## config.mk

```make
export PLATFORM = asap7
export DESIGN_NAME = pc_unit
export DESIGN_NICKNAME = d
export VERILOG_FILES = /design/src/rtl/rv32i_pkg.sv /design/src/rtl/branch_resolve.sv /design/src/rtl/pc_unit.sv
export SDC_FILE = /design/constraint.sdc
export NUM_CORES = 1
export LEC_CHECK = 0
export BUFFER_PORTS_ARGS = -buffer_cell BUFx2_ASAP7_75t_R
export CORE_MARGIN = 1.5
export CORE_UTILIZATION = 42
export CORNER = TC
export DETAILED_ROUTE_END_ITERATION = 7
export HOLD_SLACK_MARGIN = 5.0
export SLEW_MARGIN = 30
export SYNTH_ARGS = -nofsm -noshare
export SYNTH_HDL_FRONTEND = slang
export SYNTH_HIERARCHICAL = 1
export SYNTH_MINIMUM_KEEP_SIZE = 0
export SYNTH_SLANG_ARGS = --single-unit
```

## constraint.sdc

```tcl
# times in ps, capacitances in fF
create_clock -name clk -period 610 [get_ports clk]
set_clock_uncertainty 20 [all_clocks]
set_input_delay 91.5 -clock clk [delete_from_list [all_inputs] [get_ports clk]]
set_output_delay 91.5 -clock clk [all_outputs]
set_load 2 [all_outputs]
```

## src/rtl/rv32i_pkg.sv

```systemverilog
// rtl/rv32i_pkg.sv - shared RV32I encodings, pc_unit state type and default PCs
package rv32i_pkg;

    // Branch funct3 encodings; 010 and 011 are not valid branches.
    localparam logic [2:0] F3_BEQ  = 3'b000;
    localparam logic [2:0] F3_BNE  = 3'b001;
    localparam logic [2:0] F3_BLT  = 3'b100;
    localparam logic [2:0] F3_BGE  = 3'b101;
    localparam logic [2:0] F3_BLTU = 3'b110;
    localparam logic [2:0] F3_BGEU = 3'b111;

    localparam logic [31:0] DEFAULT_RESET_PC = 32'h0000_0000;
    localparam logic [31:0] DEFAULT_TRAP_PC  = 32'h0000_0100;

    typedef enum logic [1:0] {
        ST_IDLE  = 2'd0,
        ST_FETCH = 2'd1,
        ST_EXEC  = 2'd2
    } pc_state_t;

endpackage

```

## src/rtl/branch_resolve.sv

```systemverilog
// rtl/branch_resolve.sv - branch condition decode from funct3 and comparator flags
module branch_resolve
    import rv32i_pkg::*;
(
    input  logic [2:0] funct3,
    input  logic       BrEq,
    input  logic       BrLT,
    output logic       br_cond,
    output logic       br_illegal
);

    // Signed and unsigned compares share BrLT; the comparator already picked the mode.
    always_comb begin
        br_cond    = 1'b0;
        br_illegal = 1'b0;
        case (funct3)
            F3_BEQ:            br_cond = BrEq;
            F3_BNE:            br_cond = ~BrEq;
            F3_BLT, F3_BLTU:   br_cond = BrLT;
            F3_BGE, F3_BGEU:   br_cond = ~BrLT;
            default:           br_illegal = 1'b1;
        endcase
    end

endmodule

```

## src/rtl/pc_unit.sv

```systemverilog
// rtl/pc_unit.sv - program counter, next-PC selection, fetch handshake and misalign trap
module pc_unit
    import rv32i_pkg::*;
#(
    parameter logic [31:0] RESET_PC = DEFAULT_RESET_PC,
    parameter logic [31:0] TRAP_PC  = DEFAULT_TRAP_PC
) (
    input  logic        clk,
    input  logic        rst,
    input  logic        if_ready,
    input  logic        exec_done,
    input  logic        stall,
    input  logic        is_branch,
    input  logic        is_jal,
    input  logic        is_jalr,
    input  logic [2:0]  funct3,
    input  logic        BrEq,
    input  logic        BrLT,
    input  logic [31:0] imm,
    input  logic [31:0] rs1_data,
    output logic [31:0] pc_out,
    output logic [31:0] pc_plus4,
    output logic        req_valid,
    output logic        taken,
    output logic        misalign,
    output logic        illegal_br,
    output logic [31:0] epc
);

    pc_state_t   state;
    logic        br_cond;
    logic        br_illegal;
    logic        branch_sel;
    logic        transfer;
    logic        bad_target;
    logic        commit;
    logic [31:0] jalr_target;
    logic [31:0] rel_target;
    logic [31:0] target;

    branch_resolve u_branch_resolve (
        .funct3     (funct3),
        .BrEq       (BrEq),
        .BrLT       (BrLT),
        .br_cond    (br_cond),
        .br_illegal (br_illegal)
    );

    assign pc_plus4    = pc_out + 32'd4;
    assign jalr_target = (rs1_data + imm) & 32'hFFFF_FFFE;
    assign rel_target  = pc_out + imm;
    assign req_valid   = (state == ST_FETCH);
    assign commit      = (state == ST_EXEC) && exec_done && !stall;

    // Next-PC select with jalr > jal > branch priority; only real transfers can trap.
    always_comb begin
        branch_sel = is_branch & ~is_jal & ~is_jalr;
        transfer   = is_jalr | is_jal | (branch_sel & br_cond);
        if (is_jalr)
            target = jalr_target;
        else if (transfer)
            target = rel_target;
        else
            target = pc_plus4;
        bad_target = transfer & target[1];
    end

    // FSM, PC/EPC registers and one-cycle status pulses.
    always_ff @(posedge clk) begin
        if (rst) begin
            state      <= ST_IDLE;
            pc_out     <= RESET_PC;
            epc        <= 32'h0;
            taken      <= 1'b0;
            misalign   <= 1'b0;
            illegal_br <= 1'b0;
        end else begin
            taken      <= 1'b0;
            misalign   <= 1'b0;
            illegal_br <= 1'b0;
            case (state)
                ST_IDLE:  state <= ST_FETCH;
                ST_FETCH: if (if_ready) state <= ST_EXEC;
                ST_EXEC: begin
                    if (commit) begin
                        state      <= ST_FETCH;
                        illegal_br <= branch_sel & br_illegal;
                        if (bad_target) begin
                            pc_out   <= TRAP_PC;
                            epc      <= pc_out;
                            misalign <= 1'b1;
                        end else begin
                            pc_out <= target;
                            taken  <= transfer;
                        end
                    end
                end
                default:  state <= ST_IDLE;
            endcase
        end
    end

endmodule

```

## Word-level counts from Yosys, hierarchy flattened

Index checks and enable logic that the tools add are counted.

- Bits of input ports: 77
- Register bits after elaboration: 69
- Output and inout bits: 100
- Logic and storage cells: 53

- Multiplexer cells: 9
- Reduce and logical (&&, ||, !) cells: 13
- Equality and inequality tests: 9
- Add/sub/neg operators: 3
- Bitwise operators: 13

Operators with widths:

| kind | number |
|---|---|
| 32-bit two-way mux | 3 |
| 32-bit adder | 2 |
| 32-bit by 3-bit adder with 32-bit output (second input constant) | 1 |
| 3-bit == test (second input constant) | 4 |
| 1-bit inverter | 6 |
| 2-bit case mux with 3 select lines | 1 |
| 6-bit OR reduction | 1 |
| 1-bit bitwise AND | 5 |
| 2-bit two-way mux | 2 |
| 2-bit != test (second input constant) | 2 |
| 1-bit case mux with 4 select lines | 1 |
| 2-bit AND reduction | 2 |
| 2-bit OR reduction | 2 |
| 4-bit OR reduction | 1 |
| 3-bit by 1-bit == test with 1-bit output (second input constant) | 1 |
| 3-bit zero test | 1 |
| 3-bit AND reduction | 1 |
| 3-bit OR reduction | 1 |
| 2-bit by 1-bit == test with 1-bit output (second input constant) | 1 |
| 2-bit == test (second input constant) | 1 |
| 1-bit logical AND | 2 |
| 2-bit zero test | 1 |
| 1-bit two-way mux | 2 |
| 1-bit bitwise OR | 2 |
| 1-bit zero test | 1 |

## Longest topological paths before layout

- Depth in word-level cells: 9
- Gate-level depth with buffers: 13
- Depth with buffers taken out: 13

## Cells and area by module

Netlist, hierarchy kept.

By module, submodules not included:

| module | area an instance (sq um) | seq. area each (sq um) | cells each | instances |
|---|---|---|---|---|
| pc_unit | 122.370 | 20.120 | 1049 | 1 |
| branch_resolve | 0.714 | 0.000 | 6 | 1 |

## Worst setup path before layout

Ideal clock, no wire load.

- Kind: reg2out
- Start: register pc_out[2]
- End: output port pc_plus4[31]
- Path slack: 64.8 ps
- Path buffers: 2
- Cell stages (with the launch flop): 10
- Arrival: 433.6 ps
- Cell sequence: DFFHQNx1 BUFx3 OR5x1 BUFx3 OR3x1 OR5x1 OR4x1 OR3x1 OR5x1 XNOR2x2

- Cells in the longest elaborated chain, start to end: 1

Ends and longest elaborated chain:

| item | line | source |
|---|---|---|
| start, declared | pc_unit.sv:21 | `output logic [31:0] pc_out,` |
| start signal, assigned | pc_unit.sv:93 | `pc_out <= target;` |
| 32-bit by 3-bit adder with 32-bit output | pc_unit.sv:49 | `assign pc_plus4 = pc_out + 32'd4;` |
| end, declared | pc_unit.sv:22 | `output logic [31:0] pc_plus4,` |

No other way between the ends.

## Worst setup path in the final report

- Start: register pc_out[6]
- End: output port pc_plus4[31]

The elaborated chain is that of the path after synthesis.

==> results_dict.tcl <==
set metrics [dict create \
    intPower_uw 270 \
    io_buffers 176 \
    clkTransAtPathRegs_ps 26 \
    diodes 0 \
    die_w_um 20.1 \
    rsz0062_at_grt "no" \
    place_congestion 0.581 \
    wl_um 3540 \
    synth-seq-area-share 0.163 \
    status "complete, no violations" \
    switching_share 0.331 \
    syn_nets 1134 \
    cts_tree "built" \
    drt_first_pass_iters 4 \
    setup_viol 0 \
    combPwrFrac 0.390 \
    hold_violations 0 \
    fin_crit_sh 0.977 \
    dieArea_um2 405 \
    syn_area_um2 123 \
    setup_slack_ps 14.1 \
    grt_max_degree 40 \
    tightest_slew_ps 200 \
    final_util 0.485 \
    grt.total_usage 0.102 \
    cp_max_fo 5 \
    vias 10400 \
    drt_iter0_markers 180 \
    initial_utilization 0.431 \
    synth-seq-cells 69 \
    min_path_cells 2 \
    htreeDepth 3 \
    wl_m3_um 1640 \
    dp.final_hpwl_um 2830 \
    fin_tns_setup_ps 0 \
    syn_avg_cell_area_um2 0.117 \
    hold_path_class "input port to register" \
    drtAntennaViolNets 0 \
    coreArea_um2 286 \
    root_buffer "BUFx4" \
    power_density_nw_per_um2 2920 \
    clkPwrFrac 0.272 \
    fmax_mhz 1680 \
    wl_m4_um 341 \
    io_pins 177 \
    overflow 0 \
    vias_per_cell 7.85 \
    dieHeight_um 20.1 \
    area_delta_synth_final_pct 12.5 \
    synthCells 1055 \
    grt_pass1_wl_um 5240 \
    pwr-share-seq 0.337 \
    worstPathRequired_ps 499 \
    dp_worst_setup_slack_ps 53.5 \
    clock_latency_ps 65 \
    setup.worst_path.end_class "output pin" \
    r2r_cells 9 \
    drv_cap 0 \
    post-route-cell-area_um2 138 \
    path_class "register to output pin" \
    peakVddDrop_uv 1050 \
    p_sw_uw 134 \
    rows 62 \
    wl_per_cell_um 2.68 \
    yosysUniqueCellTypes 39 \
    synthArstFlopShare 0 \
    yosysWarnings 33 \
    leakagePower_nw 136 \
    final_nets 1273 \
    clk_path_buf_depth 2 \
    worstPathArrival_ps 484 \
    m2Wirelength_um 1410 \
    fin_crit_ps 596 \
    cts_hold_buf 0 \
    drc 0 \
    grt_pass1_vias 9269 \
    slew_headroom 0.375 \
    cp-start-kind "register" \
    placedInstanceArea_um2 136 \
    clock-sinks 69 \
    drive_gt1_frac 0.584 \
    maxSlewViolCount 0 \
    synthFlopType "DFFHQNx1" \
    cts_buffers 9 \
]
[critical path: stages, from the launching register on]
cell and delay, ps:
DFFHQNx1 57, OR5x1 55, OR3x2 45, OR5x1 59
OR4x1 49, OR3x2 47, OR5x1 50, XNOR2x2 32
BUFx2 21
[layer usage]
metal,vias up,global-route usage,share of wire
M7,-,0,0
M6,0,0,0
M5,0,0.0300,0.041
M4,116,0.0287,0.096
M3,588,0.202,0.46
M2,5750,0.237,0.40
M1,3932,-,-
[through the flow]
step           total power [mW]  instances  hold WS [ps]
5_1_grt                   0.417       1323          22.6
4_1_cts                   0.405       1323          24.5
6_report                  0.404       1323          27.6
2_1_floorplan             0.272       1055          39.7
3_3_place_gp              0.299       1302          44.5
3_5_place_dp              0.300       1302          44.3
[cells in the mapped netlist (3+ instances only)]
| cell | n | area, um^2 |
|---|---|---|
| AND2x2 | 137 | 12.0 |
| AO21x1 | 117 | 10.2 |
| XNOR2x2 | 96 | 15.4 |
| INVx1 | 95 | 4.16 |
| OA211x2 | 71 | 8.28 |
| DFFHQNx1 | 69 | 20.1 |
| BUFx2 | 62 | 4.52 |
| XOR2x2 | 51 | 8.18 |
| MAJx2 | 48 | 6.30 |
| NAND2x1 | 43 | 3.76 |
| OA21x2 | 40 | 4.08 |
| OR2x2 | 32 | 2.80 |
| AND3x1 | 26 | 2.27 |
| NOR2x1 | 21 | 1.84 |
| OR3x1 | 21 | 1.84 |
| AO221x1 | 20 | 2.92 |
| AOI21x1 | 18 | 2.10 |
| AO32x1 | 17 | 1.98 |
| OAI21x1 | 12 | 1.40 |
| OAI22x1 | 6 | 0.875 |
| OR4x1 | 6 | 0.612 |
| AO22x1 | 5 | 0.656 |
| OR5x1 | 5 | 0.583 |
| NOR3x1 | 4 | 0.642 |
| OA31x2 | 4 | 0.875 |
| AND4x1 | 3 | 0.306 |
| AND5x1 | 3 | 0.350 |
| AO211x2 | 3 | 0.700 |
| AO222x2 | 3 | 0.525 |
| AOI211x1 | 3 | 0.525 |
| AOI221x1 | 3 | 0.612 |
[path summary, 6_finish.rpt]
| path | end | startpoint | slack [ps] |
|---|---|---|---|
| worst max-delay path | pc_plus4[31] | pc_out[6] | 14 |
| worst min-delay path | illegal_br | is_branch | 28 |
| worst max register to register | epc[16] | pc_out[0] | 95 |
| worst min register to register | pc_out[19] | pc_out[19] | 45 |
[area by class of cell]
class | count | area, um^2
fill | 1678 | 147
multi-input combinational | 826 | 94.0
sequential | 69 | 20.1
timing repair buffer | 193 | 14.3
inverter | 95 | 4.16
tap | 124 | 3.62
clock buffer | 12 | 1.55
clock inverter | 4 | 0.642
[power by group through the flow]
stage                     Sequential [mW]  Clock (mW)  Combinational [mW]
after floorplan                     0.142           0               0.130
final                               0.136       0.110               0.158
after global placement              0.142           0               0.157
after global routing                0.136       0.116               0.164
after CTS                           0.136       0.111               0.158
after detailed placement            0.142           0               0.157
[cells by family (layout without fill, tap and decap cells)]
kind of cell,after synthesis,count (layout),share of synthesized area
AO/OA/AOI/OAI,326,326,0.295
AND/OR/NAND/NOR,301,301,0.219
buffers and inverters,160,304,0.0731
XOR/XNOR,149,149,0.194
flip-flops,69,69,0.163
adder cells (fa/ha/maj),50,50,0.0545
[sequential cells by signal, indices dropped and copies added, names as in the netlist]
name	flops
epc	32
illegal_br	1
taken	1
misalign	1
state	2
pc_out	32
[what timing repair did]
item	4_1_cts	5_1_grt
setup buffers	5	0
gates cloned	0	0
pin swaps	1	1
endpoints found under the setup margin	4	1
gates resized for setup	1	2
[cell usage in the layout (no fill, tap or decap), types with 18 or more instances in the layout]
cell type,Yosys,final
OA21x2,40,40
OR3x1,21,19
XOR2x2,51,51
AO221x1,20,20
XNOR2x2,96,96
DFFHQNx1,69,68
MAJx2,48,48
OR2x2,32,32
AOI21x1,18,18
BUFx2,62,177
INVx1,95,95
NOR2x1,21,21
AND2x2,137,137
AND3x1,26,26
NAND2x1,43,43
OA211x2,71,71
AO21x1,117,117
Power figures use the tool's default switching activity.
